`src/rtl/gf180mcu_ws_io_pwr_pkg.sv`:
```
// ---------------------------------------------------------------------------
// gf180mcu_ws_io_pwr_pkg
// Shared types and defaults for the pad-ring I/O supply sequencer.
//   pwr_state_e : sequencer states (OFF, UP_WAIT, ON, DN_WAIT, FAULT)
//   *_DEF       : default parameter values for gf180mcu_ws_io_pwr_seq
//   IDX_W_DEF   : segment index width for the default segment count
// ---------------------------------------------------------------------------
package gf180mcu_ws_io_pwr_pkg;

  typedef enum logic [2:0] {
    OFF     = 3'd0,
    UP_WAIT = 3'd1,
    ON      = 3'd2,
    DN_WAIT = 3'd3,
    FAULT   = 3'd4
  } pwr_state_e;

  localparam int unsigned N_SEG_DEF       = 4;
  localparam int unsigned SETTLE_CYC_DEF  = 16;
  localparam int unsigned TIMEOUT_CYC_DEF = 255;
  localparam int unsigned CNT_W_DEF       = 8;

  localparam int unsigned IDX_W_DEF = $clog2(N_SEG_DEF);

endpackage

```
`src/rtl/gf180mcu_ws_io_pg_sync.sv`:
```
// ---------------------------------------------------------------------------
// gf180mcu_ws_io_pg_sync
// Two-flop synchroniser for the asynchronous segment power-good inputs.
// Both stages reset to 0 so a freshly reset sequencer never sees stale
// power-good.
//   clk : sampling clock
//   rst : synchronous active-high reset
//   d   : asynchronous input bus (WIDTH bits)
//   q   : synchronised output bus (WIDTH bits, 2 cycles of latency)
// ---------------------------------------------------------------------------
module gf180mcu_ws_io_pg_sync #(
  parameter int unsigned WIDTH = 1
) (
  input  logic             clk,
  input  logic             rst,
  input  logic [WIDTH-1:0] d,
  output logic [WIDTH-1:0] q
);

  logic [WIDTH-1:0] meta;

  always_ff @(posedge clk) begin
    if (rst) begin
      meta <= '0;
      q    <= '0;
    end else begin
      meta <= d;
      q    <= meta;
    end
  end

endmodule

```
`src/rtl/gf180mcu_ws_io_pwr_seq.sv`:
```
// ---------------------------------------------------------------------------
// gf180mcu_ws_io_pwr_seq
// Pad-ring I/O supply sequencer: enables N_SEG DVDD/DVSS segments in
// ascending order and disables them in descending order, waiting for each
// segment's power-good to be stable for SETTLE_CYC cycles. A step that takes
// TIMEOUT_CYC cycles, or a lost supply while ON, latches a sticky fault.
//
// Build option: define GF180MCU_WS_IO_PWR_SEQ_PG_SYNC_EN to pass seg_pg
// through a 2-flop synchroniser (adds 2 cycles per step). Without it seg_pg
// must already be synchronous to clk.
//
// Ports:
//   clk       : clock
//   rst       : synchronous active-high reset
//   pwr_req   : 1 = ring powered, 0 = ring off (level)
//   pwr_ack   : 1 only in ON
//   busy      : 1 while sequencing up or down
//   seg_en    : per-segment supply-switch enables
//   seg_pg    : per-segment power-good
//   fault     : sticky fault flag
//   fault_seg : segment index that faulted
//   fault_clr : clears fault, accepted only while pwr_req = 0
// ---------------------------------------------------------------------------
module gf180mcu_ws_io_pwr_seq
  import gf180mcu_ws_io_pwr_pkg::*;
#(
  parameter int unsigned N_SEG       = N_SEG_DEF,
  parameter int unsigned SETTLE_CYC  = SETTLE_CYC_DEF,
  parameter int unsigned TIMEOUT_CYC = TIMEOUT_CYC_DEF,
  parameter int unsigned CNT_W       = CNT_W_DEF
) (
  input  logic                     clk,
  input  logic                     rst,
  input  logic                     pwr_req,
  output logic                     pwr_ack,
  output logic                     busy,
  output logic [N_SEG-1:0]         seg_en,
  input  logic [N_SEG-1:0]         seg_pg,
  output logic                     fault,
  output logic [$clog2(N_SEG)-1:0] fault_seg,
  input  logic                     fault_clr
);

  localparam int unsigned IDX_W = $clog2(N_SEG);
  localparam logic [IDX_W-1:0] LAST_IDX    = IDX_W'(N_SEG - 1);
  localparam logic [CNT_W-1:0] SETTLE_LAST = CNT_W'(SETTLE_CYC - 1);
  // Fault fires on the edge where the step count would reach TIMEOUT_CYC.
  localparam logic [CNT_W-1:0] STEP_LAST   = CNT_W'(TIMEOUT_CYC - 1);

  pwr_state_e       state;
  logic [IDX_W-1:0] idx;
  logic [CNT_W-1:0] settle_cnt;
  logic [CNT_W-1:0] step_cnt;
  logic [N_SEG-1:0] pg_s;
  logic [IDX_W-1:0] low_fail;

`ifdef GF180MCU_WS_IO_PWR_SEQ_PG_SYNC_EN
  gf180mcu_ws_io_pg_sync #(
    .WIDTH (N_SEG)
  ) u_pg_sync (
    .clk (clk),
    .rst (rst),
    .d   (seg_pg),
    .q   (pg_s)
  );
`else
  assign pg_s = seg_pg;
`endif

  // Lowest-numbered segment whose power-good is missing.
  always_comb begin
    low_fail = '0;
    for (int i = N_SEG - 1; i >= 0; i--) begin
      if (!pg_s[i]) low_fail = IDX_W'(i);
    end
  end

  always_ff @(posedge clk) begin
    if (rst) begin
      state      <= OFF;
      idx        <= '0;
      settle_cnt <= '0;
      step_cnt   <= '0;
      seg_en     <= '0;
      pwr_ack    <= 1'b0;
      busy       <= 1'b0;
      fault      <= 1'b0;
      fault_seg  <= '0;
    end else begin
      case (state)
        OFF: begin
          if (pwr_req) begin
            state      <= UP_WAIT;
            seg_en     <= '0;
            seg_en[0]  <= 1'b1;
            idx        <= '0;
            settle_cnt <= '0;
            step_cnt   <= '0;
            busy       <= 1'b1;
          end
        end

        UP_WAIT: begin
          if (!pwr_req) begin
            state       <= DN_WAIT;
            seg_en[idx] <= 1'b0;
            settle_cnt  <= '0;
            step_cnt    <= '0;
          end else if (pg_s[idx] && settle_cnt == SETTLE_LAST) begin
            // Completion is checked before timeout so it wins a tie.
            settle_cnt <= '0;
            step_cnt   <= '0;
            if (idx != LAST_IDX) begin
              seg_en[idx + 1'b1] <= 1'b1;
              idx                <= idx + 1'b1;
            end else begin
              state   <= ON;
              pwr_ack <= 1'b1;
              busy    <= 1'b0;
            end
          end else if (step_cnt == STEP_LAST) begin
            state      <= FAULT;
            seg_en     <= '0;
            busy       <= 1'b0;
            fault      <= 1'b1;
            fault_seg  <= idx;
            settle_cnt <= '0;
            step_cnt   <= '0;
          end else begin
            settle_cnt <= pg_s[idx] ? settle_cnt + 1'b1 : '0;
            step_cnt   <= step_cnt + 1'b1;
          end
        end

        ON: begin
          if (!pwr_req) begin
            state             <= DN_WAIT;
            idx               <= LAST_IDX;
            seg_en[N_SEG - 1] <= 1'b0;
            pwr_ack           <= 1'b0;
            busy              <= 1'b1;
            settle_cnt        <= '0;
            step_cnt          <= '0;
          end else if (!(&pg_s)) begin
            state     <= FAULT;
            seg_en    <= '0;
            pwr_ack   <= 1'b0;
            fault     <= 1'b1;
            fault_seg <= low_fail;
          end
        end

        DN_WAIT: begin
          // pwr_req is deliberately ignored so power-down always completes.
          if (!pg_s[idx] && settle_cnt == SETTLE_LAST) begin
            settle_cnt <= '0;
            step_cnt   <= '0;
            if (idx != '0) begin
              seg_en[idx - 1'b1] <= 1'b0;
              idx                <= idx - 1'b1;
            end else begin
              state <= OFF;
              busy  <= 1'b0;
            end
          end else if (step_cnt == STEP_LAST) begin
            state      <= FAULT;
            seg_en     <= '0;
            busy       <= 1'b0;
            fault      <= 1'b1;
            fault_seg  <= idx;
            settle_cnt <= '0;
            step_cnt   <= '0;
          end else begin
            settle_cnt <= !pg_s[idx] ? settle_cnt + 1'b1 : '0;
            step_cnt   <= step_cnt + 1'b1;
          end
        end

        FAULT: begin
          if (fault_clr && !pwr_req) begin
            state <= OFF;
            fault <= 1'b0;
          end
        end

        default: begin
          state  <= OFF;
          seg_en <= '0;
          busy   <= 1'b0;
        end
      endcase
    end
  end

endmodule

```
`config.mk`:
```
export PLATFORM = asap7
export DESIGN_NAME = gf180mcu_ws_io_pwr_seq
export DESIGN_NICKNAME = d
export VERILOG_FILES = /design/src/rtl/gf180mcu_ws_io_pwr_pkg.sv /design/src/rtl/gf180mcu_ws_io_pg_sync.sv /design/src/rtl/gf180mcu_ws_io_pwr_seq.sv
export SDC_FILE = /design/constraint.sdc
export NUM_CORES = 1
export LEC_CHECK = 0
export ABC_AREA = 1
export ABC_CLOCK_PERIOD_IN_PS = 400
export BUFFER_PORTS_ARGS = -buffer_cell BUFx2_ASAP7_75t_R
export CORE_MARGIN = 1.2
export CORE_UTILIZATION = 44
export CORNER = TC
export DETAILED_ROUTE_END_ITERATION = 12
export PLACE_DENSITY_LB_ADDON = 0.05
export SYNTH_ARGS = -nofsm -noshare
export SYNTH_HDL_FRONTEND = slang
export SYNTH_SLANG_ARGS = --single-unit
```
`constraint.sdc`:
```
# times in ps, capacitances in fF
create_clock -name clk -period 400 [get_ports clk]
set_input_delay 20 -clock clk [delete_from_list [all_inputs] [get_ports clk]]
set_output_delay 20 -clock clk [all_outputs]
set_load 3 [all_outputs]
```
Word level (Yosys, flattened, before mapping). Index checks and enable logic that the tools add are counted.

Bits in registers: 30. Output and inout port bits: 9. Input port bits: 8.

Bitwise operators: 6. Eq/ne operators: 26. Muxes and demuxes: 87. Magnitude comparators: 6. Add/sub/neg operators: 4. Reduce and logical (&&, ||, !) cells: 24.

Operator list (count): 2-to-1 mux 8 bit (13); case mux 8 bit (4 select lines) (2); 2-to-1 mux 2 bit (17); 2-to-1 mux 3 bit (11); 2-to-1 mux 4 bit (8); != test 2 bit (second input constant) (14); 2-to-1 mux 1 bit (25); case mux 4 bit (5 select lines) (1); AND reduction 6 bit (3); adder 8 x 1 -> 8 bit (second input constant) (2); case mux 3 bit (5 select lines) (1); AND reduction 5 bit (3); != test 3 bit (second input constant) (4); < comparator 2 x 3 -> 1 bit (second input constant) (3); AND 4 bit (2); == test 8 x 4 -> 1 bit (second input constant) (1); == test 8 bit (second input constant) (1); != test 4 bit (second input constant) (2); NOT 4 bit (2); case mux 2 bit (4 select lines) (1); AND reduction 8 bit (1); nonzero test 4 bit (2); AND reduction 7 bit (1); demux 1 bit (select 2 bit) (3); other kinds (20) (30).

Logic depth before layout (Yosys ltp). Gate-level depths: netlist of run 1.

Depth in word-level cells: 10. Gate-level depth with buffers: 11. Gate-level depth less buffers: 10.

Worst setup path after synthesis of run 1. OpenSTA, ideal clock, no wires.

Path type: reg2reg. Start point: register settle_cnt[0]. End point: register settle_cnt[1]. Setup slack: 85.8 ps. Cell stages (with the launch flop): 10. Buffers on the path: 0. Data arrival time: 294.6 ps. Setup time: 19.6 ps. Clock period less this slack: 314.2 ps. Path through: DFFHQNx1 -> NOR2x2 -> NAND2x2 -> NOR2x2 -> OAI21x1 -> NAND2x2 -> OAI21x1 -> NAND2x2 -> AND2x4 -> NOR2x2.

Longest elaborated chain between the ends: 6. Elaborated cells on any way between the ends: 12. Classes of those cells: 1 x add/sub; 1 x eq/ne; 8 x mux; 2 x reduce/logical.

RTL lines: from (decl) (line gf180mcu_ws_io_pwr_seq.sv:52) `logic [CNT_W-1:0] settle_cnt;`; from (signal assigned) (line gf180mcu_ws_io_pwr_seq.sv:130) `settle_cnt <= pg_s[idx] ? settle_cnt + 1'b1 : '0;`; from (signal assigned) (line gf180mcu_ws_io_pwr_seq.sv:174) `settle_cnt <= !pg_s[idx] ? settle_cnt + 1'b1 : '0;`; adder 8 x 1 -> 8 bit (line gf180mcu_ws_io_pwr_seq.sv:130, gf180mcu_ws_io_pwr_seq.sv:174); 2-to-1 mux 8 bit (line gf180mcu_ws_io_pwr_seq.sv:130); 2-to-1 mux 8 bit (line gf180mcu_ws_io_pwr_seq.sv:121) `end else if (step_cnt == STEP_LAST) begin`; 2-to-1 mux 8 bit (line gf180mcu_ws_io_pwr_seq.sv:109) `end else if (pg_s[idx] && settle_cnt == SETTLE_LAST) begin`; 2-to-1 mux 8 bit (line gf180mcu_ws_io_pwr_seq.sv:104) `if (!pwr_req) begin`; case mux 8 bit (4 select lines) (*) (line gf180mcu_ws_io_pwr_seq.sv:90) `case (state)`.

Every way passes the cells marked *; elsewhere a longest branch is shown, timed or not. A chain may end at the register's enable or synchronous reset.

Worst setup path in the final report of run 1.
Start point: register settle_cnt[0]. End point: register settle_cnt[7].

Same word-level chain as after synthesis.

==> impl_metrics.json, run 1 <==
{
  "critical_path.cell_chain": "NOR2x2, NAND2x2, NOR2x2, OAI21x1, NAND2x2, OAI21x1, NAND2x2, AND2x4, NOR2x2",
  "worst-r2r-cell-count": 9,
  "data_required_time_at_the_worst_endpoint_ps": 442,
  "synthCells": 349,
  "fin_crit_ps": 335,
  "final_min_period_over_clock_period": 0.837,
  "synth.top_cells.by_count": "INVx1, NOR2x1, NAND2x1",
  "design.core.area_um2": 86.8,
  "p_int_mw": 0.283,
  "clock_tree.buffer_depth": 2,
  "synth-seq-area-share": 0.220,
  "slew_violations": 0,
  "gr-total-overflow": 0,
  "synth-warning-count": 1,
  "layout.filler_cells": 506,
  "final_layout_setup_total_negative_slack_ps": 0,
  "max_cap_viol_count": 0,
  "grt_max_degree": 17,
  "route.detailed.wl_per_inst_um": 1.76,
  "power.density_cell_area_mw_per_mm2": 13300,
  "number_of_routed_nets_with_antenna_violations": 0,
  "status": "finished clean",
  "nNetsFinal": 377,
  "cts_tree": "built",
  "globalplace.congestion": 0.541,
  "finalSetupViolCount": 0,
  "synth_top_cell_by_area": "DFFHQNx1",
  "antennaDiodeCount": 0,
  "max-slew-margin-rel": 0.674,
  "insertion_delay_ps": 52,
  "synth_area_per_cell_um2": 0.114,
  "largest_voltage_drop_on_the_vdd_net_mv": 3.39,
  "timing.fmax_ghz": 2.99,
  "worstSetupPathType": "reg2reg",
  "yosys_most_used_dff": "DFFHQNx1",
  "seq_power_share": 0.247,
  "combinationalPowerShare": 0.646,
  "sw_frac_of_total": 0.512,
  "route.detailed.drc": 0,
  "cts_root_buffer": "BUFx2",
  "total_leakage_power_nw": 35.8,
  "crit_arrival_ps": 377,
  "power_switching_mw": 0.298,
  "worst_hold_path_depth": 2,
  "clock_tree.htree_level_count": 2,
  "critical_path_s_largest_stage_delay_ps": 79,
  "detail_route.wirelength_um": 773,
  "cts_hold_repair.buffers": 0,
  "synth_top_area_share": 0.220,
  "cell_rows": 34,
  "synth.lib_cells_used.distinct": 32,
  "syn-num-nets": 357,
  "dr_total_vias": 2750,
  "buffer_ports.inserted": 16,
  "grt_setup_unrepaired": "false",
  "post_synth_main_area_contributors": "DFFHQNx1, NOR2x1, OAI21x1",
  "final.setup_skew_ps": 5.51,
  "cts_buffers": 5,
  "detailed_place.area_um2": 42.8,
  "end_kind": "register",
  "die-height_um": 11.9,
  "synthesis.area_um2": 39.8,
  "cp-start-kind": "register",
  "detail_route.vias_per_cell": 6.28,
  "clkPwrFrac": 0.107,
  "area.growth.synth_to_final_pct": 9.26,
  "dp_hpwl_um": 612,
  "die_x_um": 11.9,
  "timing.critical_path.fanout_max": 8,
  "cts_resized": 0,
  "cts_sinks": 30,
  "first_iter_violations": 48,
  "initial_utilization": 0.459,
  "design.die.area_um2": 142,
  "hold_path.class": "in2reg",
  "detail_route.first_pass.iterations": 3,
  "synth_seq_cells": 30,
  "worst_pin_slew_ps": 104,
  "final_hold_viol_count": 0,
  "post-cts-setup-buffer-count": 0,
  "synth_async_sr_flop_share": 0,
  "boundaryPins": 17,
  "clk_transition_reported_paths_ps": 31,
  "gr-usage-all-layers": 0.0722,
  "grt_first_pass_wirelength_mm": 1.28,
  "slowest_stage": "DFFHQNx1",
  "final_area_um2": 43.5,
  "grt_pass1_vias": 2606,
  "drive_above_1_share": 0.249
}
[layer usage]
| metal | up-vias | global-route usage | wire, µm |
|---|---|---|---|
| M1 | 1160 | - | - |
| M2 | 1487 | 0.182 | 351 |
| M3 | 86 | 0.132 | 354 |
| M4 | 17 | 0.0201 | 49 |
| M5 | 0 | 0.0160 | 18 |
| M6 | 0 | 0 | 0 |
| M7 | - | 0 | 0 |
[final cells by class]
cell class	instances	area, µm²	share of cell area
multi-input combinational	256	27.9	0.640
sequential	30	8.75	0.201
inverter	53	2.39	0.0549
tap	68	1.98	0.0456
timing repair buffer	23	1.78	0.0409
clock buffer	8	0.758	0.0174
[flip-flops by register name, indices dropped and copies added, names as in the netlist]
signal      cells
state           3
settle_cnt      8
fault           1
idx             2
pwr_ack         1
busy            1
fault_seg       2
seg_en          4
step_cnt        8
[placed cells by master, fill, tap and decap left out, types with 2 or more instances in the layout]
cell,n
OR4x1,3
BUFx2,22
INVx2,5
NOR3x1,3
OAI21x1,35
NOR2x1,48
AND2x2,17
OA21x2,9
AO21x1,15
DFFHQNx1,30
INVx1,48
NAND3x1,13
AOI21x1,29
NAND2x1,36
BUFx3,7
NAND2x2,8
NOR2x2,11
XOR2x2,5
AND3x1,6
OR3x1,6
OA211x2,2
[power by group through the flow]
stage / Sequential, mW / Combinational, mW / Clock (mW)
2_1_floorplan: 0.143 / 0.336 / 0
3_3_place_gp: 0.148 / 0.378 / 0
3_5_place_dp: 0.148 / 0.377 / 0
4_1_cts: 0.144 / 0.378 / 0.0639
5_1_grt: 0.145 / 0.397 / 0.0666
6_report: 0.143 / 0.375 / 0.0624
[final timing paths]
check / startpoint / end / slack, ps
hold reg to reg: pwr_ack / pwr_ack / 65
setup / recovery: settle_cnt[0] / settle_cnt[7] / 65
setup reg to reg: settle_cnt[0] / settle_cnt[7] / 65
hold / removal: rst / state[2] / 11
[stage by stage]
step	power, mW	setup slack (ps)	utilization	std cells	hold WS [ps]
final	0.581	65.2	0.502	438	10.5
after floorplan	0.478	85.8	-	349	42.3
after global routing	0.609	50.6	0.502	438	10.6
after detailed placement	0.525	64.2	0.493	430	64.9
after CTS	0.585	67.2	0.502	438	8.86
after global placement	0.525	69.6	0.493	430	67.2
[critical path: cells and delay by family (launching register included)]
family             cells  cell delay (ps)
DFF                    1               79
and+or+nand+nor        7              161
AOI/OAI and AO/OA      2               81
[cells by family after synthesis]
family / count (synthesis) / synth area share
simple gates: 155 / 0.406
compound gates: 95 / 0.269
buf+inv: 63 / 0.0809
flops: 30 / 0.220
xor+xnor: 6 / 0.0245
Power figures use the tool's default switching activity.
==> run 2, diff against run 1 <==
- ABC_CLOCK_PERIOD_IN_PS: 400 -> 330
- clock period: 400 -> 330 ps (I/O delays scaled with it)
==> impl_metrics.json, run 2 (synthesized netlist as in run 1, its figures left out) <==
{
  "status": "finished clean",
  "cts_hold_repair.buffers": 0,
  "groute.layer.m2.usage": 0.179,
  "clk_transition_reported_paths_ps": 34,
  "design.die.area_um2": 142,
  "cts_buffers": 5,
  "grt_max_degree": 17,
  "design.core.area_um2": 86.8,
  "gr-total-overflow": 0,
  "m3_usage": 0.145,
  "post-cts-setup-buffer-count": 0,
  "clkPwrFrac": 0.140,
  "worst_r2r_startpoint": "settle_cnt[2]",
  "clock_tree.htree_level_count": 2,
  "globalplace.congestion": 0.571,
  "grt_first_pass_wirelength_mm": 1.30,
  "die_x_um": 11.9,
  "antennaDiodeCount": 0,
  "worst_pin_slew_ps": 104,
  "detail_route.first_pass.iterations": 3,
  "fin_crit_ps": 315,
  "route.detailed.drc": 0,
  "hold_path.class": "in2reg",
  "crit_arrival_ps": 354,
  "worst_hold_path_depth": 2,
  "worst-r2r-cell-count": 10,
  "drive_above_1_share": 0.272,
  "cts_tree": "built",
  "route.detailed.wl_per_inst_um": 1.78,
  "sw_frac_of_total": 0.491,
  "power_switching_mw": 0.368,
  "grt_setup_unrepaired": "false",
  "detail_route.wirelength_um": 799,
  "cts_root_buffer": "BUFx2",
  "area.growth.synth_to_final_pct": 13.0,
  "finalSetupViolCount": 0,
  "critical_path_s_largest_stage_delay_ps": 75,
  "final_layout_setup_total_negative_slack_ps": 0,
  "cts_resized": 0,
  "boundaryPins": 17,
  "r2r_slack_ps": 15,
  "number_of_routed_nets_with_antenna_violations": 0,
  "final_min_period_over_clock_period": 0.956,
  "slew_violations": 0,
  "buffer_ports.inserted": 16,
  "critical_path.reg2reg.endpoint": "fault_seg[0]",
  "timing.fmax_ghz": 3.17,
  "combinationalPowerShare": 0.633,
  "busiest_layer": "M2",
  "max-slew-margin-rel": 0.676,
  "commonest_non_fill_non_tap_cells_in_the_layout": "INVx1, NOR2x1, NAND2x1",
  "first_iter_violations": 57,
  "layout_top_registers": "settle_cnt: 8 flops, step_cnt: 8 flops, seg_en: 4 flops",
  "end_kind": "register",
  "insertion_delay_ps": 52,
  "final.setup_skew_ps": 5.36,
  "power.density_cell_area_mw_per_mm2": 16700,
  "largest_voltage_drop_on_the_vdd_net_mv": 4.44,
  "min-delay-start": "rst",
  "cp-start-kind": "register",
  "nNetsFinal": 389,
  "grt_pass1_vias": 2601,
  "dr_total_vias": 2864,
  "sum_of_internal_switching_and_leakage_power_mw": 0.750,
  "initial_utilization": 0.459,
  "total_leakage_power_nw": 38.7,
  "cts_sinks": 30,
  "clock_tree.buffer_depth": 2,
  "max_cap_viol_count": 0,
  "slowest_stage": "DFFHQNx1",
  "p_int_mw": 0.381,
  "detail_route.vias_per_cell": 6.36,
  "final_hold_viol_count": 0,
  "global_route_m4_utilization": 0.0161,
  "dp_hpwl_um": 642,
  "seq_power_share": 0.227,
  "timing.critical_path.fanout_max": 6,
  "critical_path.cell_chain": "NOR2x2, NAND2x2, NOR2x2, BUFx3, NAND3x1, INVx1, NOR2x1, NAND2x2, AND2x2, NOR2x1",
  "data_required_time_at_the_worst_endpoint_ps": 368,
  "hold-path-endpoint": "seg_en[0]",
  "die-height_um": 11.9,
  "worstSetupPathType": "reg2reg",
  "gr-usage-all-layers": 0.0735,
  "cell_rows": 34
}
run 2: cell count changes in the layout (fill, tap and decap cells not counted):
cell    before  now
BUFx24       0    1
BUFx3        7   18
BUFx2       22   21
BUFx6f       0    1
run 2: worst max path at each step:
stage | startpoint | to | slack [ps] | cells after the start
final | settle_cnt[2] | fault_seg[0] | 15 | 10
after global placement | state[0] | settle_cnt[2] | 19 | 9
after global routing | settle_cnt[2] | fault_seg[0] | 0.6 | 10
after floorplan | settle_cnt[0] | settle_cnt[1] | 16 | 9
after detailed placement | idx[0] | step_cnt[6] | 19 | 9
after CTS | settle_cnt[2] | fault_seg[0] | 16 | 10
run 2: cell type report:
class	count	area, µm²
fill	498	41.8
sequential	30	8.75
clock buffer	8	1.12
tap	68	1.98
inverter	53	2.39
multi-input combinational	256	27.9
timing repair buffer	35	2.89
run 2: layer usage:
metal  routed length, µm  vias to the layer above
M3                   393                       97
M4                    46                       18
M2                   345                     1565
M5                    14                        0
M7                     0                        -
M1                     -                     1184
M6                     0                        0
run 2: power groups by stage:
| stage | registers, mW | logic (mW) | clock network [mW] |
|---|---|---|---|
| detailed placement | 0.176 | 0.476 | 0 |
| CTS | 0.170 | 0.477 | 0.107 |
| global placement | 0.176 | 0.476 | 0 |
| global route | 0.172 | 0.499 | 0.110 |
| floorplan | 0.173 | 0.407 | 0 |
| finish | 0.170 | 0.474 | 0.105 |
run 2: per-stage QoR:
| step | setup slack (ps) | hold WS (ps) | instances | util | cell area, µm² |
|---|---|---|---|---|---|
| after floorplan | 15.8 | 38.8 | 349 | - | 39.8 |
| after global placement | 19.5 | 61.6 | 442 | 0.506 | 43.9 |
| after detailed placement | 18.6 | 60.9 | 442 | 0.506 | 43.9 |
| after CTS | 16.3 | 5.62 | 450 | 0.519 | 45.0 |
| after global routing | 0.628 | 6.76 | 450 | 0.519 | 45.0 |
| final | 14.7 | 6.24 | 450 | 0.519 | 45.0 |
run 2: critical path, delay by kind of cell, from the launching register on:
kind,cells,cell delay (ps)
buffers and inverters,2,53
flip-flops,1,75
AND/OR/NAND/NOR,8,170
==> run 3, diff against run 2 <==
- ABC_AREA: 1 -> 0
- RECOVER_POWER: default -> 50
- SKIP_CTS_REPAIR_TIMING: default -> 1
==> impl_metrics.json, run 3 <==
{
  "cp-start-kind": "register",
  "slew_violations": 0,
  "dp_hpwl_um": 516,
  "end_kind": "register",
  "cts_sinks": 30,
  "design.core.area_um2": 71.9,
  "detail_route.wirelength_um": 690,
  "critical-path-top-delay-family": "simple AND/OR/NAND/NOR gates",
  "initial_utilization": 0.456,
  "buffer_ports.inserted": 16,
  "gr-total-overflow": 0,
  "synthesis.area_um2": 32.8,
  "final_critical_path_setup_slack_ps": 9.26,
  "layout_top_registers": "settle_cnt: 8 flops, step_cnt: 8 flops, seg_en: 4 flops",
  "gr-usage-all-layers": 0.0700,
  "fin_hold_ws_ps": 10.1,
  "max-slew-margin-rel": 0.705,
  "final_core_utilization": 0.523,
  "grt_setup_unrepaired": "true",
  "synth_async_sr_flop_share": 0,
  "commonest_non_fill_non_tap_cells_in_the_layout": "INVx1, DFFHQNx1, BUFx2",
  "route.detailed.drc": 0,
  "globalplace.congestion": 0.579,
  "grt_pass1_vias": 2369,
  "slowest_stage": "DFFHQNx1",
  "hold_path.class": "in2reg",
  "cts_buffers": 5,
  "synth-seq-area-share": 0.267,
  "boundaryPins": 17,
  "dr_total_vias": 2599,
  "syn-num-nets": 283,
  "clk_transition_reported_paths_ps": 35,
  "final.setup_skew_ps": 6.02,
  "fin_crit_ps": 321,
  "yosys_most_used_dff": "DFFHQNx1",
  "synth-warning-count": 1,
  "clock_tree.htree_level_count": 2,
  "regArea_um2": 8.75,
  "total_leakage_power_nw": 34.2,
  "cts_root_buffer": "BUFx2",
  "critical_path.cell_chain": "OR4x1, OR5x1, BUFx3, OR4x1, AND2x2, OA211x2, AOI211x1",
  "cts_tree": "built",
  "multi_input_comb_area_um2": 21.5,
  "post_synth_main_area_contributors": "DFFHQNx1, OA211x2, AND3x1",
  "number_of_routed_nets_with_antenna_violations": 0,
  "cell_rows": 31,
  "first_iter_violations": 120,
  "grt_first_pass_wirelength_mm": 1.11,
  "largest_voltage_drop_on_the_vdd_net_mv": 3.60,
  "synthCells": 275,
  "clock_tree.buffer_depth": 2,
  "cp_num_buf_inv": 1,
  "critPathMostFrequentCell": "OR4x1",
  "synth_seq_cells": 30,
  "final_min_period_over_clock_period": 0.972,
  "die-height_um": 11.0,
  "worst_pin_slew_ps": 94.3,
  "timing.critical_path.fanout_max": 6,
  "layout.filler_cells": 393,
  "drive_above_1_share": 0.354,
  "pre_cts_ws_ps": 13.3,
  "synth_top_cell_by_area": "DFFHQNx1",
  "synth.lib_cells_used.distinct": 32,
  "timing.fmax_ghz": 3.12,
  "antennaDiodeCount": 0,
  "area.growth.synth_to_final_pct": 14.7,
  "detail_route.vias_per_cell": 7.08,
  "grt_max_degree": 19,
  "max_cap_viol_count": 0,
  "route.detailed.wl_per_inst_um": 1.88,
  "finalSetupViolCount": 0,
  "synth_area_per_cell_um2": 0.119,
  "critical_path_s_largest_stage_delay_ps": 58,
  "final_hold_viol_count": 0,
  "nNetsFinal": 312,
  "synth.top_cells.by_count": "DFFHQNx1, INVx1, AND3x1, NAND2x1, OR3x1",
  "worstSetupPathType": "reg2reg",
  "die_x_um": 11.0,
  "status": "finished clean",
  "power.density_cell_area_mw_per_mm2": 16400,
  "synth_top_area_share": 0.267,
  "data_required_time_at_the_worst_endpoint_ps": 370,
  "design.die.area_um2": 122,
  "crit_arrival_ps": 360,
  "detail_route.first_pass.iterations": 4,
  "insertion_delay_ps": 54
}
-- run 3: cell types whose count changed after synthesis, sizes merged, moves of 15 or more --
| cell | change |
|---|---|
| INV | -23 |
| NAND2 | -23 |
| AOI21 | -18 |
| AND3 | +15 |
| NOR2 | -55 |
| OAI21 | -24 |
-- run 3: layout make-up --
type | count | share of cell area
tap | 62 | 0.0481
sequential | 30 | 0.233
timing repair buffer | 38 | 0.0829
clock buffer | 8 | 0.0298
inverter | 30 | 0.0349
multi-input combinational | 199 | 0.572
-- run 3: metrics by stage --
stage	area (µm²)	cells	setup TNS (ps)	total power, mW
2_1_floorplan	32.8	275	-28.5	0.453
3_3_place_gp	36.3	357	0	0.516
3_5_place_dp	36.3	357	0	0.512
4_1_cts	37.5	365	0	0.615
5_1_grt	37.6	367	-1.10	0.639
6_report	37.6	367	0	0.616
-- run 3: per-layer routing --
| layer | share of wire | wire length (µm) | vias up | global-route usage |
|---|---|---|---|---|
| M6 | 0 | 0 | 0 | 0 |
| M3 | 0.45 | 312 | 139 | 0.129 |
| M2 | 0.44 | 305 | 1386 | 0.171 |
| M7 | 0 | 0 | - | 0 |
| M1 | - | - | 1057 | - |
| M5 | 0.020 | 14 | 0 | 0.0193 |
| M4 | 0.084 | 58 | 17 | 0.0225 |
-- run 3: path summary, 6_finish.rpt --
| check | endpoint | slack [ps] | from | depth (start not counted) |
|---|---|---|---|---|
| max | state[1] | 9 | settle_cnt[3] | 7 |
| min | settle_cnt[4] | 10 | rst | 3 |
| max reg2reg | state[1] | 9 | settle_cnt[3] | 7 |
| min reg2reg | fault_seg[0] | 58 | fault_seg[0] | 1 |
-- run 3: where the power goes --
| group | internal (mW) | total [mW] | switching (mW) |
|---|---|---|---|
| Sequential | 0.139 | 0.149 | 0.0100 |
| Clock | 0.0635 | 0.106 | 0.0423 |
| Combinational | 0.160 | 0.361 | 0.201 |
-- run 3: worst min-delay path, stage by stage --
cell and delay (ps):
BUFx2 13, BUFx2 37, AOI21x1 15
-- run 3: logic make-up after synthesis --
family                     Yosys count  share of synthesized area
AOI/OAI and AO/OA                   80                      0.304
DFF                                 30                      0.267
buffers and inverters               46                     0.0782
and+or+nand+nor                    113                      0.323
adders and majority gates            1                    0.00400
xor gates and xnor gates             5                     0.0244
